`config.mk`:
```
export PLATFORM = ihp-sg13g2
export DESIGN_NAME = seg_port_bank
export DESIGN_NICKNAME = d
export VERILOG_FILES = /design/src/rtl/seg_port_pkg.sv /design/src/rtl/bcd_to_seg7.sv /design/src/rtl/seg_port_bank.sv
export SDC_FILE = /design/constraint.sdc
export NUM_CORES = 1
export LEC_CHECK = 0
export BUFFER_PORTS_ARGS = -buffer_cell sg13g2_buf_2
export CAP_MARGIN = 5
export CORE_AREA = 18 18 155 158
export DETAILED_ROUTE_END_ITERATION = 7
export DIE_AREA = 0 0 173 176
export GPL_ROUTABILITY_DRIVEN = 0
export GPL_TIMING_DRIVEN = 0
export PLACE_DENSITY = 0.84
export SLEW_MARGIN = 20
export SYNTH_ARGS = -nofsm -noshare
export SYNTH_HDL_FRONTEND = slang
export SYNTH_SLANG_ARGS = --single-unit
```
`constraint.sdc`:
```
create_clock -name clk -period 2 [get_ports clk]
set_clock_uncertainty 0.05 [all_clocks]
set_input_delay 0.4 -clock clk [delete_from_list [all_inputs] [get_ports clk]]
set_output_delay 0.4 -clock clk [all_outputs]
set_load 0.03 [all_outputs]
```
`src/rtl/seg_port_pkg.sv`:
```
`default_nettype none
// ---------------------------------------------------------------------------
// seg_port_pkg : FSM state type, segment constants and pow10 helper for seg_port_bank
// Rev 1.0
// ---------------------------------------------------------------------------
package seg_port_pkg;

  typedef enum logic [1:0] {
    IDLE   = 2'd0,
    LOAD   = 2'd1,
    SHIFT  = 2'd2,
    COMMIT = 2'd3
  } state_t;

  localparam logic [6:0] SEG_BLANK = 7'h7F;
  localparam logic [6:0] SEG_DASH  = 7'h3F;

  // Active-low gfedcba patterns; digit n lives at [n*7 +: 7].
  localparam logic [69:0] SEG_TABLE = {
    7'h10, 7'h00, 7'h78, 7'h02, 7'h12,
    7'h19, 7'h30, 7'h24, 7'h79, 7'h40
  };

  function automatic logic [127:0] pow10(input int n);
    logic [127:0] r;
    r = 128'd1;
    for (int i = 0; i < n; i++) begin
      r = r * 128'd10;
    end
    return r;
  endfunction

endpackage
`default_nettype wire

```
`src/rtl/bcd_to_seg7.sv`:
```
`default_nettype none
// ---------------------------------------------------------------------------
// bcd_to_seg7 : one BCD digit to active-low 7-segment pattern with blank/dash override
// Rev 1.0
// ---------------------------------------------------------------------------
module bcd_to_seg7
  import seg_port_pkg::*;
(
  input  logic [3:0] digit,
  input  logic       blank,
  input  logic       dash,
  output logic [6:0] seg
);

  // Dash wins over blank; out-of-range nibbles fall back to blank.
  always_comb begin
    seg = SEG_BLANK;
    if (dash) begin
      seg = SEG_DASH;
    end else if (!blank && (digit <= 4'd9)) begin
      seg = SEG_TABLE[7*digit +: 7];
    end
  end

endmodule
`default_nettype wire

```
`src/rtl/seg_port_bank.sv`:
```
`default_nettype none
// ---------------------------------------------------------------------------
// seg_port_bank : round-robin double-dabble of NPORTS ports onto 7-seg digits (opt. SEG_PORT_OVF_DASH_EN)
// Rev 1.0
// ---------------------------------------------------------------------------
module seg_port_bank
  import seg_port_pkg::*;
#(
  parameter int NPORTS        = 3,
  parameter int WIDTH         = 32,
  parameter int DIGITS        = 2,
  parameter int BLANK_LEADING = 1
) (
  input  logic                       clk,
  input  logic                       reset,
  input  logic [NPORTS*WIDTH-1:0]    port_in,
  input  logic                       freeze,
  output logic [NPORTS*DIGITS*7-1:0] hex_out,
  output logic [NPORTS-1:0]          ovf,
  output logic                       busy,
  output logic                       frame_done
);

  localparam int IDX_W = (NPORTS > 1) ? $clog2(NPORTS) : 1;
  localparam int CNT_W = $clog2(WIDTH) + 1;
  localparam int BCD_W = 4 * DIGITS;

  // When 10^DIGITS does not fit in WIDTH bits, no port value can overflow.
  localparam logic [127:0]     POW_FULL   = pow10(DIGITS);
  localparam bit               LIMIT_FITS = (WIDTH >= 128) || (POW_FULL < (128'd1 << WIDTH));
  localparam logic [WIDTH-1:0] OVF_LIMIT  = WIDTH'(POW_FULL);

  state_t              state;
  logic [IDX_W-1:0]    idx;
  logic [WIDTH-1:0]    bin;
  logic [BCD_W-1:0]    bcd;
  logic [CNT_W-1:0]    cnt;
  logic                ovf_pending;

  logic [WIDTH-1:0]    load_val;
  logic                load_ovf;
  logic [BCD_W-1:0]    adj;
  logic [DIGITS-1:0]   blank_vec;
  logic                dash_flag;
  logic [DIGITS*7-1:0] seg_word;

  assign load_val = port_in[idx*WIDTH +: WIDTH];
  assign load_ovf = LIMIT_FITS && (load_val >= OVF_LIMIT);

`ifdef SEG_PORT_OVF_DASH_EN
  assign dash_flag = ovf_pending;
`else
  assign dash_flag = 1'b0;
`endif

  always_comb begin
    adj = bcd;
    for (int d = 0; d < DIGITS; d++) begin
      if (bcd[d*4 +: 4] >= 4'd5) begin
        adj[d*4 +: 4] = bcd[d*4 +: 4] + 4'd3;
      end
    end
  end

  // A digit blanks only if it and every more significant displayed digit are zero.
  always_comb begin : b_blank
    logic upper_zero;
    upper_zero = 1'b1;
    blank_vec  = '0;
    for (int d = DIGITS - 1; d >= 0; d--) begin
      upper_zero   = upper_zero && (bcd[d*4 +: 4] == 4'd0);
      blank_vec[d] = (BLANK_LEADING != 0) && (d != 0) && upper_zero;
    end
  end

  for (genvar d = 0; d < DIGITS; d++) begin : g_digit
    bcd_to_seg7 u_seg (
      .digit (bcd[d*4 +: 4]),
      .blank (blank_vec[d]),
      .dash  (dash_flag),
      .seg   (seg_word[d*7 +: 7])
    );
  end

  always_ff @(posedge clk or negedge reset) begin
    if (!reset) begin
      state       <= IDLE;
      idx         <= '0;
      bin         <= '0;
      bcd         <= '0;
      cnt         <= '0;
      ovf_pending <= 1'b0;
      hex_out     <= '1;
      ovf         <= '0;
      busy        <= 1'b0;
      frame_done  <= 1'b0;
    end else begin
      frame_done <= 1'b0;
      case (state)
        IDLE: begin
          if (!freeze) begin
            state <= LOAD;
            busy  <= 1'b1;
          end
        end
        LOAD: begin
          bin         <= load_val;
          bcd         <= '0;
          cnt         <= '0;
          ovf_pending <= load_ovf;
          state       <= SHIFT;
        end
        SHIFT: begin
          // Carry out of the top nibble is dropped, leaving value mod 10^DIGITS.
          {bcd, bin} <= {adj, bin} << 1;
          cnt        <= cnt + CNT_W'(1);
          if (cnt == CNT_W'(WIDTH - 1)) begin
            state <= COMMIT;
          end
        end
        COMMIT: begin
          hex_out[idx*DIGITS*7 +: DIGITS*7] <= seg_word;
          ovf[idx]                          <= ovf_pending;
          if (idx == IDX_W'(NPORTS - 1)) begin
            idx        <= '0;
            frame_done <= 1'b1;
            state      <= IDLE;
            busy       <= 1'b0;
          end else begin
            idx <= idx + IDX_W'(1);
            if (freeze) begin
              state <= IDLE;
              busy  <= 1'b0;
            end else begin
              state <= LOAD;
            end
          end
        end
        default: begin
          state <= IDLE;
          busy  <= 1'b0;
        end
      endcase
    end
  end

endmodule
`default_nettype wire

```
Word-level counts from Yosys, hierarchy flattened
Index checks and enable logic that the tools add are counted.

cells by class
  equality and inequality tests = 8
  reduce and logical (&&, ||, !) cells = 9
  $add $sub $neg = 5
  $mul = 3
  shifts and indexed selects = 5
  order comparisons = 7
  muxes and demuxes = 23

operators by type and width
  kind                        number
  $shiftx A70 B8 Y7 const A   2
  $shiftx A96 B8 Y32          1
  $pmux W32 S2                1
  $bwmux W42                  1
  $shift A14 B34 Y42 const A  1
  $shiftx A14 B34 Y42         1
  $neg A6 Y34                 1
  $ge A32 B7 Y1 const B       1
  $pmux W8 S2                 1
  $mul A3 B4 Y7 const A       2
  $mux W7                     2
  $pmux W6 S2                 1
  $ge A4 B3 Y1 const B        2
  $le A4 B4 Y1 const B        2
  $mux W1                     8
  $pmux W2 S4                 1
  $add A6 B1 Y6 const B       1
  $eq A2 B2 Y1 const B        3
  $eq A6 B5 Y1 const B        1
  $mux W2                     3
  $mul A2 B3 Y5 const B       1
  $add A4 B2 Y4 const B       1
  $logic_not A4 Y1            1
  $mux W4                     1
  17 further kinds            20

storage, ports and cells
  input port bits = 99
  flip-flop bits (word level) = 98

Longest topological paths before layout
Gate-level depths: netlist (run 1).

  word-level depth = 6
  gate-level depth with buffers = 9

Cells and area by module
Synthesis (run 1) repeated with hierarchy kept, for this count alone.

second synthesis, totals
  cells, all modules = 694
  area total of the unflattened synthesis = 10438.6 um^2

modules (own cells, without submodules)
  module         cells an instance  times used  seq. area each (um^2)  area an instance (um^2)
  seg_port_bank  624                1           4800.9                 9727.3
  bcd_to_seg7    35                 2           0.0                    355.6

Least setup slack after synthesis (run 1)
OpenSTA, ideal clock, no wires.

  kind = input port to flip-flop
  start point = input port port_in[20]
  end point = register ovf_pending
  setup slack = 0.788 ns
  buffers on the path = 0
  stages on the path = 6
  data arrival time = 1.036 ns
  data required time = 1.824 ns
  cell sequence = mux2_1 > a22oi_1 > nand4_1 > or4_1 > a21oi_2 > a22oi_1

on the way
  cells in the longest elaborated chain, start to end = 2

RTL lines
  element               line                  text
  start, declared       seg_port_bank.sv:16   input logic [NPORTS*WIDTH-1:0] port_in,
  $shiftx A96 B8 Y32    seg_port_bank.sv:47   assign load_val = port_in[idx*WIDTH +: WIDTH];
  $ge A32 B7 Y1         seg_port_bank.sv:48   assign load_ovf = LIMIT_FITS && (load_val >= OVF_LIMIT);
  end signal, assigned  seg_port_bank.sv:110  ovf_pending <= load_ovf;
  end, declared         seg_port_bank.sv:38   logic ovf_pending;

No other way between the ends.
A chain may end at the register's enable or synchronous reset.

Final worst setup path (run 1)
  start point = register idx[1]
  end point = register ovf[2]

on the way
  cells in the longest elaborated chain, start to end = 5

RTL lines
  element                                                             line                  text
  start, declared                                                     seg_port_bank.sv:34   logic [IDX_W-1:0] idx;
  start signal, assigned                                              seg_port_bank.sv:130  idx <= idx + IDX_W'(1);
  $lt A2 B3 Y1 (implied by the code) or $ge A2 B1 Y1 (tied branches)  seg_port_bank.sv:123  ovf[idx] <= ovf_pending;
  $logic_and A1 B1 Y1 (implied by the code)                           seg_port_bank.sv:123
  $mux W1 (implied by the code)                                       seg_port_bank.sv:123
  $demux W1 S2 *                                                      seg_port_bank.sv:123
  $bwmux W3 *                                                         seg_port_bank.sv:123
  end signal, assigned by index                                       seg_port_bank.sv:123
  end, declared                                                       seg_port_bank.sv:19   output logic [NPORTS-1:0] ovf,

Mark *: on every way between the ends. The rest lies on a longest branch, timed or not.

==> results of run 1 <==
## sequential cells by signal (all words and copies together), names as in the netlist
register     flops
state            2
cnt              6
frame_done       1
ovf_pending      1
busy             1
hex_out         42
idx              2
bcd              8
ovf              3
bin             32
## routing by layer
layer / GRT usage (%) / wire, um / part of all wire [%]
Metal4: 0.3896 / 1400 / 5.8
Metal2: 26.64 / 11450 / 48
Metal5: 0 / 11 / 0.046
Metal3: 16.98 / 11120 / 46
## power groups by stage
stage / logic, uW / registers, uW / clock network (uW)
finish: 4080 / 4120 / 1130
global route: 4480 / 4180 / 1230
CTS: 4040 / 4120 / 1140
detailed placement: 4020 / 4150 / 0
global placement: 3680 / 4120 / 0
floorplan: 2760 / 4110 / 0
## repair_timing
item                                    CTS  global route
pin swaps                                 0             0
endpoints found under the setup margin   49            13
resized for setup                         3             3
gates cloned                              0             0
## final timing paths
check | to | start | slack (ps) | cells after the start
max | ovf[2]$_DFFE_PN0P_ | idx[1]$_DFFE_PN0P_ | 120 | 11
min | hex_out[4]$_DFFE_PN1P_ | hex_out[4]$_DFFE_PN1P_ | 250 | 2
max reg2reg | ovf[2]$_DFFE_PN0P_ | idx[1]$_DFFE_PN0P_ | 120 | 11
min reg2reg | hex_out[4]$_DFFE_PN1P_ | hex_out[4]$_DFFE_PN1P_ | 250 | 2
max in group asynchronous | hex_out[16]$_DFFE_PN1P_ | reset | 740 | 5
min in group asynchronous | hex_out[26]$_DFFE_PN1P_ | reset | 520 | 3
## layout make-up
cell class / count / area share, %
inverters: 58 / 2.561
flip-flops and latches: 98 / 38.72
clock buffers: 17 / 3.161
repair buffers: 210 / 14.50
multi-input cells: 449 / 35.53
plain buffers: 53 / 4.917
clock inverters: 14 / 0.6146
## cells in the final DEF (no fill, tap or decap), drive strengths merged
| master | instances |
|---|---|
| buf | 280 |
| o21ai | 119 |
| dfrbpq | 98 |
| nand2 | 75 |
| inv | 72 |
| a22oi | 47 |
| nand3 | 40 |
| nand2b | 39 |
| mux2 | 37 |
| nor2 | 32 |
| a21oi | 22 |
| nand4 | 8 |
| nor2b | 6 |
| nor3 | 6 |
| a21o | 5 |
| and2 | 4 |
| xnor2 | 3 |
| or2 | 2 |
| a221oi | 1 |
| and4 | 1 |
| or4 | 1 |
| xor2 | 1 |
## stage by stage
stage	total power [uW]	instance area (um^2)	hold WS, ps	std cells
6_report	9328	12400	251.7	899
5_1_grt	9896	12400	269.1	899
4_1_cts	9299	12390	255.0	899
3_5_place_dp	8164	11920	242.6	868
3_3_place_gp	7803	11450	239.4	803
2_1_floorplan	6872	10130	231.4	658
## worst reg2reg max path, stage delays in order, from the launching register on
cell	delay (ps)
dfrbpq_1	240
buf_16	100
buf_2	160
buf_16	110
buf_2	140
buf_4	150
buf_2	170
inv_1	70
nor3_2	120
buf_2	130
buf_2	140
mux2_1	180
## logic make-up (layout without fill, tap and decap cells)
| logic type | Yosys count | count (layout) | share of synthesized area (%) |
|---|---|---|---|
| XOR/XNOR | 4 | 4 | 0.5731 |
| multiplexers | 37 | 37 | 6.626 |
| buffers and inverters | 111 | 352 | 9.151 |
| flip-flops | 98 | 98 | 47.39 |
| AND/OR/NAND/NOR | 214 | 214 | 17.78 |
| AO/OA/AOI/OAI | 194 | 194 | 18.48 |
==> results.tsv, run 1 <==
metric	value	unit
crit_slowest_cell	dfrbpq_1	
synthesis.nets	757	
first_global_vias	5768	
fin_tns_setup	0	ps
die_h	176	um
comb_power_share	43.7	%
diodes	0	
worstSetupStartpointType	flop	
ioPinCount	146	
clk_latency	330	ps
routed_wl	23980	um
max_slew_margin	89.75	%
path_clk_slew	40	ps
crit_fanout	8	
slowest_delay	240	ps
violations	fanout limit	
drc	0	
leakagePower	0.4694	uW
io_buffers	145	
crit_type	flop to flop	
seq_power_share	44.2	%
p_int	6108	uW
synth_top_area_cell	dfrbpq_1	
avgSynthCellArea	15.40	um^2
core-area	0.01855	mm^2
grt_usage	10.69	%
postCtsSetupBuffers	0	
synth_cell_types	31	
rows	36	
drtPass1Iterations	5	
die_w	173	um
hold_viol_final	0	
power.net_switching	3220	uW
cap_violations	0	
crit_buf_inv	9	
routed_via_density	6.269	
multiInputGateArea	0.004405	mm^2
yosys-top-cells-area	dfrbpq_1, o21ai_1, mux2_1, nand2_1, a22oi_1	
synth_area	0.01013	mm^2
clock_sinks	98	
place_ws	-286.9	ps
yosysMostFrequentCell	o21ai_1	
worst_slack	121.9	ps
p_per_area	752.3	mW/mm^2
drtAntennaViolNets	0	
cp_common_cell	buf_2	
cts_buffers	17	
grt-ovfl-total	0	
yosysSeqAreaShare	47.39	%
n_fill_cell	908	
hpwlAfterDp	19530	um
synthFlopType	dfrbpq_1	
ctsHoldBuffers	0	
worst_ep_required_time	2170	ps
clock.fmax	0.5325	GHz
netlist.area_leader.share	47.39	%
netSwitchingFraction	34.52	%
finalMaxSlewViolations	0	
drive_gt1_share	22.02	%
crit_path_end_kind	flop	
clockBufferDepth	2	
grt_max_degree	17	
grt_pass1_wl	37860	um
vias	5636	
drtIter0Drc	408	
h-tree-depth	4	
cts_tree	done	
cp_cell_sequence	buf_16 > buf_2 > buf_16 > buf_2 > buf_4 > buf_2 > inv_1 > nor3_2 > buf_2 > buf_2 > mux2_1	
arrival	2050	ps
postLayoutCoreUtil	66.84	%
nWellTaps	0	
period_minus_slack	1878	ps
clock-root-buffer	buf_4	
drv_fanout	1	
areaGrowthSynthToFinish	22.36	%
rsz0062_at_grt	no	
final-seq-area	0.004801	mm^2
antenna_found_initial	0	
final-setup-viol-count	0	
critical_path.top_delay_family	buffers and inverters	
yosys_register_bits	98	
synth.yosys.warnings	1	
run_status	complete, but fails checks	
irDropWorstVdd	0.01443	V
die-area	0.03045	mm^2
initial_core_util	54.63	%
finalCritPeriodShare	93.90	%
nNetsFinal	986	
p_clk_share	12.1	%
wl_per_cell	26.68	um
synthTopCellsByCount	o21ai_1, dfrbpq_1, nand2_1	
netlist_instances	658	
worst_slew_pin_slew	257.0	ps
hold_path_class	flop to flop	
(Power assumes the default switching activity.)
==> run 2, diff against run 1 <==
Settings changed: REMOVE_ABC_BUFFERS set to 1.
==> run 2 against run 1 <==
Compared with the run above: the run still ends with fanout limit unresolved; register-to-register slack better by 20 ps; flip-flop and latch count unchanged; clock power about the same; cell count down 2.6%; combinational power down 7.8%; maximum frequency up 1.1%; critical endpoint is now cnt[5]$_DFFE_PN0P_; first-iteration DRC count down 1.7%; count of clock-buffer cells in the layout unchanged; cell area down 3.2%; critical path type unchanged; non-clock buffer count down 23.
==> results.tsv, run 2 (synthesis gave the netlist of run 1 again) <==
metric	value	unit	change
crit_fanout	8		unchanged
run_status	complete, but fails checks		
final-setup-viol-count	0		unchanged
routed_via_density	6.272		about the same
antenna_found_initial	0		unchanged
ioPinCount	146		unchanged
largest_register	hex_out		
io_buffers	145		unchanged
worst_ep_required_time	2170	ps	about the same
finalMaxSlewViolations	0		unchanged
hold_viol_final	0		unchanged
cts_tree	done		
crit_type	flop to flop		
drtIter0Drc	401		-1.7%
period_minus_slack	1858	ps	-19.74 ps
die_w	173	um	unchanged
drtPass1Iterations	4		-1
clockBufferDepth	2		unchanged
clock.fmax	0.5381	GHz	+1.1%
cap_violations	0		unchanged
max_slew_margin	90.25	%	+0.50 points
largest_reg_flops	42		unchanged
clock_sinks	98		unchanged
initial_core_util	54.63	%	unchanged
holdWs	251.7	ps	+0.008000 ps
first_global_vias	5501		-4.6%
rsz0062_at_grt	no		
grt-ovfl-total	0		unchanged
top_regs	hex_out x42, bin x32, bcd x8		
p_per_area	750.6	mW/mm^2	-0.23%
violations	fanout limit		
crit_path_end_kind	flop		
irDropWorstVdd	0.01426	V	-1.2%
worst_slew_pin_slew	244.5	ps	-12.53 ps
fin_tns_setup	0	ps	unchanged
drive_gt1_share	19.52	%	-2.5 points
finalCritPeriodShare	92.92	%	-0.99 points
grt_max_degree	17		unchanged
layout_commonest_cell	buf_2		
wl_per_cell	25.95	um	-2.7%
clk_latency	340	ps	about the same
core-area	0.01855	mm^2	unchanged
drv_fanout	1		unchanged
grt_pass1_wl	36020	um	-4.8%
nWellTaps	0		unchanged
drtAntennaViolNets	0		unchanged
vias	5494		-2.5%
leakagePower	0.4877	uW	+3.9%
ctsHoldBuffers	0		unchanged
die_h	176	um	unchanged
areaGrowthSynthToFinish	18.44	%	
die-area	0.03045	mm^2	unchanged
rows	36		unchanged
worstSetupStartpointType	flop		
mostFrequentLayoutCells	buf_2, o21ai_1, dfrbpq_1		
routed_wl	22740	um	-5.2%
arrival	2030	ps	-20 ps
hold_path_class	flop to flop		
path_clk_slew	40	ps	about the same
r2r_setup_slack	140	ps	+20 ps
drc	0		unchanged
nNetsFinal	963		-2.3%
hpwlAfterDp	18360	um	-6.0%
diodes	0		unchanged
clock-root-buffer	buf_4		
h-tree-depth	4		unchanged
cts_buffers	17		unchanged
grt_usage	10.06	%	-0.63 points
-- run 2: changes by cell type in the layout (fill, tap and decap cells not counted), sizes merged --
cell,delta
buf,-23
-- run 2: final cells by class --
| cell class | count | area (um^2) |
|---|---|---|
| Inverter | 58 | 317.5 |
| Fill cell | 904 | 6548 |
| Multi-Input combinational cell | 449 | 4409 |
| Clock buffer | 17 | 391.9 |
| Sequential cell | 98 | 4801 |
| Clock inverter | 14 | 76.20 |
| Timing Repair Buffer | 240 | 2007 |
-- run 2: worst max-delay path, stage by stage, from the launching register on --
cell	delay [ps]
dfrbpq_1	190
buf_1	140
buf_1	130
buf_1	180
inv_1	130
buf_1	220
nor2_2	180
and4_1	220
nand3_1	110
mux2_1	160
inv_1	40
-- run 2: power by group --
group	switching [uW]	internal [uW]	total, uW
clock	502	625	1130
sequential	259	3870	4130
combinational	2350	1400	3760
total	3110	5900	9010
-- run 2: worst paths after layout --
path / startpoint / endpoint / depth (start not counted)
worst min-delay path: hex_out[11]$_DFFE_PN1P_ / hex_out[11]$_DFFE_PN1P_ / 2
max in group asynchronous: reset / hex_out[0]$_DFFE_PN1P_ / 4
worst max-delay path: state[1]$_DFFE_PN0P_ / cnt[5]$_DFFE_PN0P_ / 10
min in group asynchronous: reset / hex_out[30]$_DFFE_PN1P_ / 2
worst max register to register: state[1]$_DFFE_PN0P_ / cnt[5]$_DFFE_PN0P_ / 10
worst min register to register: hex_out[11]$_DFFE_PN1P_ / hex_out[11]$_DFFE_PN1P_ / 2
-- run 2: what timing repair did --
item / in CTS / in global routing
hold endpoints to repair: 0 / 0
setup buffers: 0 / 0
resized for setup: 0 / 2
setup endpoints to repair: 0 / 1
-- run 2: routing by layer --
| metal | routed length (um) | track usage, % |
|---|---|---|
| Metal5 | 0 | 0 |
| Metal4 | 1180 | 0.3746 |
| Metal2 | 11320 | 25.51 |
| Metal3 | 10240 | 15.66 |
-- run 2: through the flow --
stage               cell area, um^2  worst slack [ps]  power [uW]  util, %  cells
floorplan                      9524            -540.5        6608        -    605
global placement              10840             -1235        7477    58.43    750
detailed placement            11530             58.53        7842    62.15    845
CTS                           12000             47.69        8993    64.67    876
global route                  12000             11.89        9537    64.70    876
finish                        12000             141.7        9008    64.70    876
==> run 3, diff against run 2 <==
Settings changed: CAP_MARGIN 5 to 20, MAX_ROUTING_LAYER set to Metal4.
==> run 3 against run 2 <==
Compared with the run above: the run still ends with fanout limit unresolved; sequential share of layout area is the same; cell count unchanged; clock power is essentially flat; highest routed layer unchanged.
==> results.tsv, run 3 (synthesis gave the netlist of run 1 again) <==
metric	value	unit	change
routed_via_density	6.239		-0.53%
cp.depth	10		unchanged
finalMaxSlewViolations	0		unchanged
hpwlAfterDp	18360	um	unchanged
worst_slew_pin_slew	238.9	ps	-5.570 ps
crit_path_end_kind	flop		
grt_pass1_wl	36130	um	+0.30%
worst_slack	126.0	ps	-15.67 ps
arrival	2050	ps	+20 ps
die-area	0.03045	mm^2	unchanged
clk_latency	340	ps	about the same
grt-ovfl-total	0		unchanged
clock.fmax	0.5336	GHz	-0.84%
first_global_vias	5535		+0.62%
die_h	176	um	unchanged
cp_cell_sequence	buf_1 > buf_1 > buf_1 > inv_1 > buf_1 > nor2_2 > and4_1 > nand3_1 > mux2_1 > inv_1		
min_from	hex_out[11]$_DFFE_PN1P_		
drtAntennaViolNets	0		unchanged
r2r_end	cnt[5]$_DFFE_PN0P_		
top_regs	hex_out x42, bin x32, bcd x8		
grt_max_degree	17		unchanged
postCtsSetupBuffers	0		unchanged
io_buffers	145		unchanged
crit_type	flop to flop		
die_w	173	um	unchanged
drive_gt1_share	19.52	%	unchanged
p_per_area	749.8	mW/mm^2	-0.10%
clockBufferDepth	2		unchanged
r2r_start	state[1]$_DFFE_PN0P_		
drv_fanout	1		unchanged
hold_viol_final	0		unchanged
crit_slowest_cell	and4_1		
routed_wl	22630	um	-0.46%
diodes	0		unchanged
place_ws	58.53	ps	unchanged
initial_core_util	54.63	%	unchanged
slowest_delay	220	ps	about the same
max_slew_margin	90.47	%	+0.22 points
final-setup-viol-count	0		unchanged
design_area	0.01200	mm^2	unchanged
r2r_setup_slack	130	ps	-20 ps
vias	5465		-0.53%
cp_common_cell	buf_1		
period_minus_slack	1874	ps	+15.67 ps
r2r_cells	10		unchanged
antenna_found_initial	0		unchanged
rsz0062_at_grt	no		
wl_per_cell	25.84	um	-0.46%
run_status	complete, but fails checks		
ctsResizeCount	0		unchanged
cap_violations	0		unchanged
dpl_cell_area	0.01153	mm^2	unchanged
violations	fanout limit		
path_clk_slew	40	ps	about the same
clock_sinks	98		unchanged
critical_path.top_delay_family	buffers and inverters		
postLayoutCoreUtil	64.70	%	unchanged
h-tree-depth	4		unchanged
nNetsFinal	963		unchanged
drtIter0Drc	403		+0.50%
clock-root-buffer	buf_4		
crit_buf_inv	6		unchanged
n_fill_cell	904		unchanged
worst_ep_required_time	2170	ps	about the same
leakagePower	0.4877	uW	unchanged
rows	36		unchanged
ctsHoldBuffers	0		unchanged
areaGrowthSynthToFinish	18.44	%	unchanged
largest_reg_flops	42		unchanged
hold_path_depth	2		unchanged
min_to	hex_out[11]$_DFFE_PN1P_		
cts_buffers	17		unchanged
finalCritPeriodShare	93.70	%	+0.78 points
crit_fanout	8		unchanged
drc	0		unchanged
mostFrequentLayoutCells	buf_2, o21ai_1, dfrbpq_1		
nWellTaps	0		unchanged
drtPass1Iterations	4		unchanged
core-area	0.01855	mm^2	unchanged
irDropWorstVdd	0.01426	V	about the same
largest_register	hex_out		
hold_path_class	flop to flop		
grt_usage	14.02	%	+4.0 points
cts_tree	done		
holdWs	251.7	ps	-0.002000 ps
worstSetupStartpointType	flop		
layout_commonest_cell	buf_2		
ioPinCount	146		unchanged
## run 3: cell counts in the layout (fill, tap and decap cells not counted)
Identical to the previous run, type by type.
## run 3: how the worst max path moves through the flow
stage,from,end
after floorplan,state[1]$_DFFE_PN0P_,cnt[5]$_DFFE_PN0P_
after global placement,state[1]$_DFFE_PN0P_,cnt[5]$_DFFE_PN0P_
after detailed placement,idx[1]$_DFFE_PN0P_,ovf_pending$_DFFE_PN0P_
after CTS,idx[1]$_DFFE_PN0P_,ovf_pending$_DFFE_PN0P_
after global routing,idx[1]$_DFFE_PN0P_,ovf_pending$_DFFE_PN0P_
final,state[1]$_DFFE_PN0P_,cnt[5]$_DFFE_PN0P_
## run 3: per-layer routing
layer / part of all wire [%] / track usage [%] / wire, um / vias up
Metal3: 45 / 15.66 / 10200 / 222
Metal4: 5.3 / 0.3746 / 1210 / 0
Metal1: - / - / - / 2753
Metal2: 50 / 25.48 / 11220 / 2490
Metal5: 0 / - / 0 / -
## run 3: final cells by class
cell class / instances / area [um^2] / area share, %
clock inverters: 14 / 76.20 / 0.6349
repair buffers: 240 / 2007 / 16.72
clock buffers: 17 / 391.9 / 3.265
inverters: 58 / 317.5 / 2.645
multi-input cells: 449 / 4409 / 36.73
flip-flops and latches: 98 / 4801 / 40.00
## run 3: tightest hold or removal path, cell delays in order (launching register included)
cell	delay, ps
dfrbpq_1	170
inv_1	40
o21ai_1	60
## run 3: report_power, final
part	switching (uW)	total (uW)	internal, uW
Sequential	260	4130	3870
Combinational	2340	3750	1400
Clock	501	1130	625
Total	3100	9000	5900
## run 3: through the flow
stage          setup TNS (ps)  instances  power [uW]
3_3_place_gp           -83670        750        7477
5_1_grt                     0        876        9536
2_1_floorplan          -23400        605        6608
6_report                    0        876        8999
3_5_place_dp                0        845        7842
4_1_cts                     0        876        8993
